`src/rtl/time_set_ctrl_if.sv`:
```
`default_nettype none
// ============================================================================
// Module   : time_set_ctrl_if
// Brief    : Button inputs and time-control outputs of time_set_ctrl.
// Revision : 1.0 - initial release
// ============================================================================
interface time_set_ctrl_if #(
  parameter int NUM_FIELDS = 3
);
  logic                  btn_mode;
  logic                  btn_up;
  logic                  btn_down;
  logic                  en_s;
  logic                  up;
  logic                  down;
  logic                  set_mode;
  logic [NUM_FIELDS-1:0] field_sel;

  modport master (
    input  btn_mode, btn_up, btn_down,
    output en_s, up, down, set_mode, field_sel
  );

  modport slave (
    output btn_mode, btn_up, btn_down,
    input  en_s, up, down, set_mode, field_sel
  );
endinterface
`default_nettype wire

```
`src/rtl/time_set_ctrl.sv`:
```
`default_nettype none
// ============================================================================
// Module   : time_set_ctrl
// Brief    : 1 Hz enable, button debounce, RUN/SET mode FSM and auto-repeat
//            adjust pulses for the century clock front end.
// Revision : 1.0 - initial release
// ============================================================================
module time_set_ctrl #(
  parameter int TICK_DIV     = 50_000_000,
  parameter int DEBOUNCE_CYC = 500_000,
  parameter int REPEAT_DELAY = 25_000_000,
  parameter int REPEAT_RATE  = 5_000_000,
  parameter int NUM_FIELDS   = 3
) (
  input  wire logic       clk,
  input  wire logic       rst_n,
  time_set_ctrl_if.master bus
);
  localparam int c_PW      = $clog2(TICK_DIV);
  localparam int c_DW      = $clog2(DEBOUNCE_CYC + 1);
  localparam int c_REP_MAX = (REPEAT_DELAY > REPEAT_RATE) ? REPEAT_DELAY : REPEAT_RATE;
  localparam int c_RW      = (c_REP_MAX > 1) ? $clog2(c_REP_MAX) : 1;
  localparam int c_IW      = (NUM_FIELDS > 1) ? $clog2(NUM_FIELDS) : 1;

  localparam logic [c_PW-1:0]       c_PRESC_LAST = c_PW'(TICK_DIV - 1);
  localparam logic [c_PW-1:0]       c_PRESC_PRE  = c_PW'(TICK_DIV - 2);
  localparam logic [c_DW-1:0]       c_DEB_LAST   = c_DW'(DEBOUNCE_CYC - 1);
  localparam logic [c_RW-1:0]       c_DELAY_LOAD = c_RW'(REPEAT_DELAY - 1);
  localparam logic [c_RW-1:0]       c_RATE_LOAD  = c_RW'(REPEAT_RATE - 1);
  localparam logic [c_IW-1:0]       c_IDX_LAST   = c_IW'(NUM_FIELDS - 1);
  localparam logic [NUM_FIELDS-1:0] c_SEL_FIRST  = NUM_FIELDS'(1);

  typedef enum logic [0:0] {
    ST_RUN = 1'b0,
    ST_SET = 1'b1
  } state_t;

  // Bit order everywhere: [0] mode, [1] up, [2] down
  logic [2:0] w_btn_raw;
  logic [2:0] w_stable;
  assign w_btn_raw = {bus.btn_down, bus.btn_up, bus.btn_mode};

  for (genvar gi = 0; gi < 3; gi++) begin : g_btn
    logic            r_sync1;
    logic            r_sync2;
    logic            r_level;
    logic [c_DW-1:0] r_cnt;

    always_ff @(posedge clk) begin
      if (!rst_n) begin
        r_sync1 <= 1'b0;
        r_sync2 <= 1'b0;
        r_level <= 1'b0;
        r_cnt   <= '0;
      end else begin
        r_sync1 <= w_btn_raw[gi];
        r_sync2 <= r_sync1;
        if (r_sync2 == r_level) begin
          r_cnt <= '0;
        end else if (r_cnt == c_DEB_LAST) begin
          r_level <= r_sync2;
          r_cnt   <= '0;
        end else begin
          r_cnt <= r_cnt + c_DW'(1);
        end
      end
    end

    assign w_stable[gi] = r_level;
  end

  logic [2:0]            r_stable_q;
  state_t                r_state;
  logic [c_IW-1:0]       r_field;
  logic [c_PW-1:0]       r_presc;
  logic                  r_up_act;
  logic                  r_dn_act;
  logic [c_RW-1:0]       r_up_cnt;
  logic [c_RW-1:0]       r_dn_cnt;
  logic                  r_en_s;
  logic                  r_up;
  logic                  r_down;
  logic                  r_set_mode;
  logic [NUM_FIELDS-1:0] r_field_sel;

  logic w_mode_ev;
  logic w_up_ev;
  logic w_dn_ev;
  assign w_mode_ev = w_stable[0] & ~r_stable_q[0];
  assign w_up_ev   = w_stable[1] & ~r_stable_q[1];
  assign w_dn_ev   = w_stable[2] & ~r_stable_q[2];

  always_ff @(posedge clk) begin
    if (!rst_n) begin
      r_stable_q  <= '0;
      r_state     <= ST_RUN;
      r_field     <= '0;
      r_presc     <= '0;
      r_up_act    <= 1'b0;
      r_dn_act    <= 1'b0;
      r_up_cnt    <= '0;
      r_dn_cnt    <= '0;
      r_en_s      <= 1'b0;
      r_up        <= 1'b0;
      r_down      <= 1'b0;
      r_set_mode  <= 1'b0;
      r_field_sel <= '0;
    end else begin
      r_stable_q <= w_stable;
      r_en_s     <= 1'b0;
      r_up       <= 1'b0;
      r_down     <= 1'b0;
      case (r_state)
        ST_RUN: begin
          r_up_act <= 1'b0;
          r_dn_act <= 1'b0;
          r_up_cnt <= '0;
          r_dn_cnt <= '0;
          if (w_mode_ev) begin
            r_state     <= ST_SET;
            r_field     <= '0;
            r_presc     <= '0;
            r_set_mode  <= 1'b1;
            r_field_sel <= c_SEL_FIRST;
          end else begin
            r_presc <= (r_presc == c_PRESC_LAST) ? '0 : r_presc + c_PW'(1);
            r_en_s  <= (r_presc == c_PRESC_PRE);
          end
        end
        default: begin
          r_presc <= '0;
          if (w_mode_ev) begin
            // Field change cancels any pending adjust; held buttons must be re-pressed
            r_up_act <= 1'b0;
            r_dn_act <= 1'b0;
            r_up_cnt <= '0;
            r_dn_cnt <= '0;
            if (r_field == c_IDX_LAST) begin
              r_state     <= ST_RUN;
              r_field     <= '0;
              r_set_mode  <= 1'b0;
              r_field_sel <= '0;
            end else begin
              r_field     <= r_field + c_IW'(1);
              r_field_sel <= r_field_sel << 1;
            end
          end else begin
            if (w_up_ev && !w_stable[2]) begin
              r_up     <= 1'b1;
              r_up_act <= 1'b1;
              r_up_cnt <= c_DELAY_LOAD;
            end else if (r_up_act && w_stable[1] && !w_stable[2]) begin
              if (r_up_cnt == '0) begin
                r_up     <= 1'b1;
                r_up_cnt <= c_RATE_LOAD;
              end else begin
                r_up_cnt <= r_up_cnt - c_RW'(1);
              end
            end else begin
              r_up_act <= 1'b0;
              r_up_cnt <= '0;
            end

            if (w_dn_ev && !w_stable[1]) begin
              r_down   <= 1'b1;
              r_dn_act <= 1'b1;
              r_dn_cnt <= c_DELAY_LOAD;
            end else if (r_dn_act && w_stable[2] && !w_stable[1]) begin
              if (r_dn_cnt == '0) begin
                r_down   <= 1'b1;
                r_dn_cnt <= c_RATE_LOAD;
              end else begin
                r_dn_cnt <= r_dn_cnt - c_RW'(1);
              end
            end else begin
              r_dn_act <= 1'b0;
              r_dn_cnt <= '0;
            end
          end
        end
      endcase
    end
  end

  assign bus.en_s      = r_en_s;
  assign bus.up        = r_up;
  assign bus.down      = r_down;
  assign bus.set_mode  = r_set_mode;
  assign bus.field_sel = r_field_sel;

endmodule
`default_nettype wire

```
`src/flat_wrapper.sv`:
```
// flat-port wrapper written by rule: the top's interface ports become plain ports
module time_set_ctrl_flat 
#(
  parameter int TICK_DIV     = 50_000_000,
  parameter int DEBOUNCE_CYC = 500_000,
  parameter int REPEAT_DELAY = 25_000_000,
  parameter int REPEAT_RATE  = 5_000_000,
  parameter int NUM_FIELDS   = 3
)
  (clk, rst_n, bus_btn_mode, bus_btn_up, bus_btn_down, bus_en_s, bus_up, bus_down, bus_set_mode, bus_field_sel);
  time_set_ctrl_if #(.NUM_FIELDS(NUM_FIELDS)) bus_i ();
  input  wire logic clk;
  input  wire logic rst_n;
  input wire logic [$bits(bus_i.btn_mode)-1:0] bus_btn_mode;
  input wire logic [$bits(bus_i.btn_up)-1:0] bus_btn_up;
  input wire logic [$bits(bus_i.btn_down)-1:0] bus_btn_down;
  output wire logic [$bits(bus_i.en_s)-1:0] bus_en_s;
  output wire logic [$bits(bus_i.up)-1:0] bus_up;
  output wire logic [$bits(bus_i.down)-1:0] bus_down;
  output wire logic [$bits(bus_i.set_mode)-1:0] bus_set_mode;
  output wire logic [$bits(bus_i.field_sel)-1:0] bus_field_sel;
  assign bus_i.btn_mode = bus_btn_mode;
  assign bus_i.btn_up = bus_btn_up;
  assign bus_i.btn_down = bus_btn_down;
  assign bus_en_s = bus_i.en_s;
  assign bus_up = bus_i.up;
  assign bus_down = bus_i.down;
  assign bus_set_mode = bus_i.set_mode;
  assign bus_field_sel = bus_i.field_sel;
  time_set_ctrl #(.TICK_DIV(TICK_DIV), .DEBOUNCE_CYC(DEBOUNCE_CYC), .REPEAT_DELAY(REPEAT_DELAY), .REPEAT_RATE(REPEAT_RATE), .NUM_FIELDS(NUM_FIELDS)) u_core (.clk(clk), .rst_n(rst_n), .bus(bus_i));
endmodule
```
`config.mk`:
```
export PLATFORM = ihp-sg13g2
export DESIGN_NAME = time_set_ctrl_flat
export DESIGN_NICKNAME = d
export VERILOG_FILES = /design/src/rtl/time_set_ctrl_if.sv /design/src/rtl/time_set_ctrl.sv /design/src/flat_wrapper.sv
export SDC_FILE = /design/constraint.sdc
export NUM_CORES = 1
export LEC_CHECK = 0
export ABC_AREA = 1
export BUFFER_PORTS_ARGS = -buffer_cell sg13g2_buf_2
export CORE_MARGIN = 20
export CORE_UTILIZATION = 60
export DETAILED_ROUTE_END_ITERATION = 6
export GPL_ROUTABILITY_DRIVEN = 0
export PLACE_DENSITY = 0.91
export RECOVER_POWER = 25
export SKIP_CTS_REPAIR_TIMING = 1
export SLEW_MARGIN = 0
export SYNTH_ARGS = -nofsm -noshare
export SYNTH_HDL_FRONTEND = slang
export SYNTH_SLANG_ARGS = --single-unit
```
`constraint.sdc`:
```
create_clock -name clk -period 4.8 [get_ports clk]
set_clock_uncertainty 0.15 [all_clocks]
set_input_delay 0.72 -clock clk [delete_from_list [all_inputs] [get_ports clk]]
set_output_delay 0.72 -clock clk [all_outputs]
set_load 0.03 [all_outputs]
```
==> results_dict.tcl, run 1 <==
set metrics [dict create \
    worst_pin_slew_ps 351 \
    drt_first_iter_violations 368 \
    drv_fanout 1 \
    synthDistinctLibCells 30 \
    vias_per_cell 5.49 \
    hpwl_um 13600 \
    endpoint_kind "register" \
    setup_violations 0 \
    slew_violations 0 \
    dr.pass1.iters 5 \
    final.setup.tns_ps 0 \
    setup_ws_ps 2530 \
    wl_per_cell_um 19.2 \
    rr_endpoint "u_core.r_dn_cnt[13]" \
    hold_class "register to register" \
    p_leak_nw 434 \
    p_per_area_nw_per_um2 202 \
    r2r_slack_ps 2530 \
    rsz0062_at_grt "false" \
    initial_core_util_pct 62.2 \
    cts_buffers 49 \
    max-vdd-ir-drop_uv 4380 \
    tap_cells 0 \
    netlist_top_cells_area "dfrbpq_1 (58%), nor2_1 (6.8%), nor3_1 (6.2%)" \
    layout_min_cycle_time_ps 2270 \
    crit_path_end "u_core.r_dn_cnt[13]" \
    yosysSeqAreaShare_pct 58.3 \
    finalInstanceArea_um2 15900 \
    num_vias 5732 \
    synth_ff_type "dfrbpq_1" \
    crit_start "u_core.r_dn_cnt[0]" \
    grt_max_degree 17 \
    crit_arrival_ps 2360 \
    grt_overflow 0 \
    grt_pass1_vias 5635 \
    cp-start-kind "register" \
    die_w_um 188 \
    clock_sinks 157 \
    violations "fanout limit" \
    layout-drive-gt1-share_pct 7.46 \
    synth_top_cell_by_area "dfrbpq_1" \
    antenna_found_initial 0 \
    drc 0 \
    clkTransAtPathRegs_ps 30 \
    final_antenna_net_count 0 \
    area_growth_syn_to_layout_pct 20.7 \
    power_mw 3.23 \
    slew_headroom_pct 86.0 \
    crit_top_cell "nor2_1" \
    antenna_cells 0 \
    synth_top_area_share_pct 58.3 \
    fmax_mhz 440 \
    worstRegToRegCells 15 \
    drv_cap 0 \
    critPathSlowestCell "dfrbpq_1" \
    numPortBuffers 11 \
    placed_area_um2 14400 \
    nFillCells 878 \
    die_h_um 188 \
    whs_ps 104 \
    clock_path_buffers 3 \
    core_area_um2 21200 \
    dpl_worst_slack_ps 2570 \
    critPathKind "register to register" \
    status "complete, but fails checks" \
    report.final.hold_viol_count 0 \
    grt_pass1_wl_um 33200 \
    dieArea_um2 35500 \
    critPathMaxFanout 7 \
    syn_avg_cell_area_um2 16.0 \
    wirelength_um 20100 \
    nNetsFinal 1049 \
    synth_warnings 1 \
    post-route-period-util_pct 47.4 \
    cp_cell_sequence "nor3_2 -> nand2b_1 -> nor2_1 -> nand2b_1 -> nor2_2 -> nand3b_1 -> nor2b_2 -> nand2_1 -> nor2_1 -> inv_1 -> nor2_1 -> nor2_1 -> inv_2 -> buf_1 -> o21ai_1" \
    syn_area_um2 13200 \
    rows 38 \
    critPathRequiredTime_ps 4890 \
    root_buffer "buf_8" \
    grt_util_all_layers_pct 7.77 \
    ys_ff_latch 157 \
    clock_latency_ps 370 \
    cp_slowest_stage_delay_ps 210 \
    ios 12 \
    r2r_start "u_core.r_dn_cnt[0]" \
    tritoncts "built" \
    syn_inst 824 \
    htreeDepth 5 \
]
[synth_stat cells, types with 4 or more instances]
cell type / n
dfrbpq_1: 157
nor2_1: 124
inv_1: 120
nand2_1: 101
nor3_1: 90
o21ai_1: 36
a21oi_1: 34
nand3_1: 25
nor2b_1: 19
nand4_1: 17
nand2b_1: 16
nor3_2: 14
buf_1: 11
xnor2_1: 11
nor4_1: 10
xor2_1: 10
and2_1: 8
nand3b_1: 4
nor2_2: 4
[layer usage]
metal	vias up	global-route usage, %	wire, um
Metal1	3091	-	-
Metal2	2469	21.6	11600
Metal3	172	10.6	7590
Metal4	0	0.213	829
Metal5	-	0	0
[worst max-delay path: cells and delay by family, from the launching register on]
kind | cells | cell delay [ps]
simple gates | 11 | 1380
buf+inv | 3 | 300
flops | 1 | 210
compound gates | 1 | 90
[worst min path at each step]
stage,cells past startpoint,to,startpoint
floorplan,2,u_core.g_btn[0].r_sync2,u_core.g_btn[0].r_sync1
global placement,2,u_core.g_btn[1].r_sync2,u_core.g_btn[1].r_sync1
detailed placement,2,u_core.g_btn[2].r_sync2,u_core.g_btn[2].r_sync1
CTS,2,u_core.g_btn[1].r_sync2,u_core.g_btn[1].r_sync1
global route,2,u_core.g_btn[1].r_sync2,u_core.g_btn[1].r_sync1
finish,2,u_core.g_btn[1].r_sync2,u_core.g_btn[1].r_sync1
[cells by family after synthesis]
kind of cell / share of synthesized area, %
simple gates: 28.5
flops: 58.3
buf+inv: 5.80
compound gates: 5.07
xor+xnor: 2.31
other cells: 0.0550
[flip-flops by register name, indices dropped and copies added, names as in the netlist]
name                  count
u_core.bus.up             1
u_core.r_stable_q         3
u_core.g_btn.r_level      3
u_core.bus.set_mode       1
u_core.bus.en_s           1
u_core.r_state            1
u_core.g_btn.r_sync1      3
u_core.g_btn.r_sync2      3
u_core.bus.down           1
u_core.r_up_cnt          25
u_core.r_dn_act           1
u_core.r_up_act           1
u_core.r_field            2
u_core.r_dn_cnt          25
u_core.g_btn.r_cnt       57
u_core.r_presc           26
u_core.bus.field_sel      3
[through the flow]
step                util (%)  instances
floorplan                  -        980
global placement        68.0        993
detailed placement      68.0        993
CTS                     75.2       1045
global route            75.0       1045
finish                  75.0       1045
[cell type report]
cell class	instances	area, um^2	share of cell area, %
tie cells	157	1140	7.15
inverters	122	671	4.21
repair buffers	25	194	1.22
clock buffers	49	1500	9.44
flip-flops and latches	157	7690	48.3
clock inverters	3	16.3	0.102
multi-input cells	532	4720	29.6
[cell usage in the layout (no fill, tap or decap), types with 2 or more instances in the layout]
cell,n
nand3b_1,4
nand3_1,25
nand4_1,17
a22oi_1,2
nand2b_1,16
nor2_2,4
tiehi,157
xor2_1,10
buf_8,33
xnor2_1,11
and2_1,8
nor3_2,11
nor2b_1,19
nor3_1,93
o21ai_1,36
buf_2,7
nor2_1,124
buf_1,18
dfrbpq_1,157
nand2_1,101
nor2b_2,2
a21oi_1,34
inv_1,123
buf_16,16
nor4_1,10
[where the power goes]
| group | switching (mW) | total, mW | internal (mW) |
|---|---|---|---|
| clock network | 0.429 | 1.42 | 0.989 |
| logic | 0.0244 | 0.0285 | 0.00403 |
| registers | 0.00214 | 1.78 | 1.78 |
No activity file was read; power rests on OpenSTA's default activity.
==> run 2: changes to the inputs <==
CORE_UTILIZATION = 55   (was 60)
PLACE_DENSITY = 0.89   (was 0.91)
clock period = 2.05 ns   (was 4.8 ns; I/O delays follow)
==> results_dict.tcl, run 2 (synthesis results as in run 1) <==
set metrics [dict create \
    vias_per_cell 5.41 \
    numPortBuffers 11 \
    ios 12 \
    hold_class "register to register" \
    drt_first_iter_violations 354 \
    hold_depth 2 \
    layout-drive-gt1-share_pct 8.38 \
    critPathMaxFanout 4 \
    multiInputGateArea_um2 4770 \
    r2r_start "u_core.r_presc[0]" \
    r2r_slack_ps 80 \
    crit_start "u_core.r_presc[0]" \
    dpl_worst_slack_ps 52.5 \
    p_leak_nw 552 \
    antenna_cells 0 \
    area_growth_syn_to_layout_pct 23.7 \
    rows 40 \
    grt_util_all_layers_pct 6.85 \
    grt_pass1_wl_um 31800 \
    routed-wl-metal3_um 7600 \
    power_mw 7.57 \
    metal2_length_um 11700 \
    wl_per_cell_um 18.7 \
    setup_ws_ps 75.6 \
    post-route-period-util_pct 96.3 \
    critPathKind "register to register" \
    initial_core_util_pct 56.5 \
    dr.pass1.iters 4 \
    tap_cells 0 \
    core_area_um2 23400 \
    drv_cap 0 \
    clkTransAtPathRegs_ps 30 \
    grt_overflow 0 \
    final_cell_mix "dfrbpq_1 (157), tiehi (157), inv_1 (123), nor2_1 (122), nand2_1 (98)" \
    die_h_um 195 \
    report.final.hold_viol_count 0 \
    root_buffer "buf_8" \
    hp-start "u_core.g_btn[1].r_sync1" \
    worst_pin_slew_ps 416 \
    crit_arrival_ps 2060 \
    final_antenna_net_count 0 \
    drc 0 \
    endpoint_kind "register" \
    status "complete, but fails checks" \
    wirelength_um 20400 \
    min_to "u_core.g_btn[1].r_sync2" \
    max-vdd-ir-drop_uv 7530 \
    antenna_found_initial 0 \
    rr_endpoint "u_core.r_presc[19]" \
    fmax_mhz 506 \
    cp-start-kind "register" \
    finalInstanceArea_um2 16300 \
    die_w_um 195 \
    hpwl_um 13100 \
    layout_min_cycle_time_ps 1970 \
    violations "fanout limit" \
    tritoncts "built" \
    clock_latency_ps 370 \
    htreeDepth 5 \
    num_vias 5878 \
    top_register "u_core.g_btn.r_cnt" \
    dieArea_um2 38000 \
    final_util_pct 69.9 \
    wl_metal4_um 1080 \
    critPathRequiredTime_ps 2140 \
    reg.largest.list "u_core.g_btn.r_cnt x57, u_core.r_presc x26" \
    final.setup.tns_ps 0 \
    p_per_area_nw_per_um2 463 \
    cts_buffers 49 \
    drv_fanout 1 \
    clock_path_buffers 3 \
    placed_area_um2 14500 \
    slew_headroom_pct 83.4 \
    nNetsFinal 1090 \
    grt_pass1_vias 5678 \
    grt_max_degree 17 \
    setup_violations 0 \
    worstRegToRegCells 13 \
    rsz0062_at_grt "true" \
    largest_register_ff_count 57 \
    nFillCells 994 \
    seq_area_um2 7690 \
    slew_violations 0 \
    clock_sinks 157 \
]
==> run 2: worst max-delay path by stage <==
| stage | endpoint | cells after the start |
|---|---|---|
| after floorplan | u_core.r_up_cnt[12] | 12 |
| after global placement | u_core.r_dn_cnt[15] | 15 |
| after detailed placement | u_core.r_dn_cnt[17] | 15 |
| after CTS | u_core.r_dn_cnt[17] | 15 |
| after global routing | u_core.g_btn[2].r_cnt[18] | 11 |
| final | u_core.r_presc[19] | 13 |
==> run 2: metal layers <==
| layer | vias to the layer above | GRT usage [%] | share of wire, % |
|---|---|---|---|
| Metal4 | 0 | 0.209 | 5.3 |
| Metal3 | 170 | 9.86 | 37 |
| Metal5 | - | 0 | 0 |
| Metal2 | 2546 | 18.4 | 57 |
| Metal1 | 3162 | - | - |
==> run 2: final cells by class <==
class	count	share of cell area [%]
Tie cell	157	6.97
Clock buffer	49	9.21
Clock inverter	3	0.100
Inverter	122	4.11
Multi-Input combinational cell	532	29.2
Timing Repair Buffer	66	3.32
Sequential cell	157	47.1
==> run 2: where the power goes <==
part	total (mW)	switching (mW)	internal (mW)
Clock	3.33	1.01	2.32
Combinational	0.0733	0.0584	0.0149
Sequential	4.17	0.00475	4.16
==> run 2: metrics by stage <==
| step | hold WS, ps | std cells |
|---|---|---|
| after floorplan | 91.2 | 980 |
| after global placement | 93.8 | 997 |
| after detailed placement | 97.6 | 997 |
| after CTS | -75.7 | 1049 |
| after global routing | 117 | 1086 |
| final | 104 | 1086 |
==> run 2: critical path: stages (launching register included) <==
cell and delay, ps:
dfrbpq_1 210, nand2_2 70, nor2_2 80, nand3_1 130, nor2b_2 100, nand2_1 100, nor2b_2 100, nand2_2 80
nor3_2 170, nand2_1 170, nor3_1 200, and2_1 150, nor2_1 50, nor3_1 80
==> run 3: changes to the inputs <==
CELL_PAD_IN_SITES_DETAIL_PLACEMENT = 0   (was default)
CELL_PAD_IN_SITES_GLOBAL_PLACEMENT = 1   (was default)
CORE_UTILIZATION = 45   (was 55)
==> results_dict.tcl, run 3 (synthesis results as in run 1) <==
set metrics [dict create \
    status "complete, but fails checks" \
    violations "fanout limit" \
    root_buffer "buf_8" \
    vias_per_cell 5.06 \
    sequentialPowerShare_pct 55.3 \
    slew_violations 0 \
    drv_fanout 1 \
    swShare_pct 13.9 \
    core_area_um2 28400 \
    max-vdd-ir-drop_uv 4830 \
    htreeDepth 5 \
    dieArea_um2 44600 \
    hold_class "register to register" \
    clock_sinks 157 \
    report.final.hold_viol_count 0 \
    num_vias 5440 \
    antenna_cells 0 \
    combPwrFrac_pct 0.9 \
    worst_pin_slew_ps 349 \
    metal2_length_um 10300 \
    initial_core_util_pct 46.5 \
    grt_pass1_vias 5521 \
    p_per_area_nw_per_um2 464 \
    r2r_slack_ps 180 \
    switchingPower_mw 1.05 \
    final_antenna_net_count 0 \
    ios 12 \
    cp-start-kind "register" \
    reg.largest.list "u_core.g_btn.r_cnt x57, u_core.r_presc x26" \
    endpoint_kind "register" \
    drc 0 \
    drt_first_iter_violations 136 \
    p_int_mw 6.49 \
    clkTransAtPathRegs_ps 20 \
    layout-drive-gt1-share_pct 8.19 \
    tritoncts "built" \
    fmax_mhz 535 \
    whs_ps 112 \
    antenna_found_initial 0 \
    post-route-period-util_pct 91.2 \
    power.share.clock_pct 43.8 \
    grt_overflow 0 \
    setup_violations 0 \
    clock_path_buffers 3 \
    dr.pass1.iters 4 \
    critPathRequiredTime_ps 2150 \
    wl_per_cell_um 16.5 \
    numPortBuffers 11 \
    slew_headroom_pct 86.1 \
    drv_cap 0 \
    p_leak_nw 843 \
    die_w_um 211 \
    grt_pass1_wl_um 30100 \
    nNetsFinal 1079 \
    largest_register_ff_count 57 \
    final_util_pct 57.2 \
    cts_buffers 49 \
    critPathMaxFanout 5 \
    area_growth_syn_to_layout_pct 23.0 \
    grt_max_degree 17 \
    clock_latency_ps 370 \
    crit_arrival_ps 1970 \
    grt_util_all_layers_pct 5.54 \
    top_register "u_core.g_btn.r_cnt" \
    tap_cells 0 \
    wl_metal4_um 152 \
    routed-wl-metal3_um 7340 \
    layout_min_cycle_time_ps 1870 \
    die_h_um 211 \
    hpwl_um 13000 \
    wirelength_um 17800 \
    final_cell_mix "dfrbpq_1 (157), tiehi (157), inv_1 (123), nor2_1 (121), nand2_1 (99)" \
    rows 44 \
    critPathKind "register to register" \
]
## run 3: layer usage
layer,up-vias,global-route usage [%],share of wire [%]
Metal5,-,0,0
Metal4,0,0,0.85
Metal3,31,8.89,41
Metal2,2276,13.8,58
Metal1,3133,-,-
## run 3: metrics by stage
stage	setup WS [ps]	power (mW)	std cells	area (um^2)	setup TNS, ps
2_1_floorplan	289	4.25	980	14300	0
3_3_place_gp	121	4.26	1000	14500	0
3_5_place_dp	32.4	4.26	1000	14500	0
4_1_cts	31.9	7.59	1052	16000	0
5_1_grt	-21.6	7.76	1075	16200	-68.5
6_report	181	7.54	1075	16200	0
## run 3: area by class of cell
cell class                      count  area (um^2)
Multi-Input combinational cell    532         4770
Tie cell                          157         1140
Clock buffer                       49         1500
Clock inverter                      3         16.3
Inverter                          122          671
Fill cell                        1542        12200
Sequential cell                   157         7690
Timing Repair Buffer               55          448
## run 3: critical path, stage by stage (launching register included)
cell and delay [ps]:
dfrbpq_1 200, nor3_2 130, nand2b_1 110, nor2_2 80, nand2b_1 120, nor2_2 70
nand3b_1 150, nor2b_2 110, nand2_1 90, nor2_1 100, inv_1 60, nor2_1 110
nor2_2 70, inv_2 60, buf_2 110, a21oi_1 40
## run 3: path summary, 6_finish.rpt
path | start | cells after the start | end
min | u_core.g_btn[0].r_sync1 | 2 | u_core.g_btn[0].r_sync2
max reg2reg | u_core.r_dn_cnt[1] | 15 | u_core.r_dn_cnt[23]
max | u_core.r_dn_cnt[1] | 15 | u_core.r_dn_cnt[23]
min reg2reg | u_core.g_btn[0].r_sync1 | 2 | u_core.g_btn[0].r_sync2
## run 3: power groups by stage
stage	combinational (mW)	sequential, mW	clock [mW]
6_report	0.0688	4.17	3.30
5_1_grt	0.0816	4.17	3.51
2_1_floorplan	0.0487	4.20	0
3_3_place_gp	0.0591	4.20	0
3_5_place_dp	0.0597	4.20	0
4_1_cts	0.0599	4.17	3.36
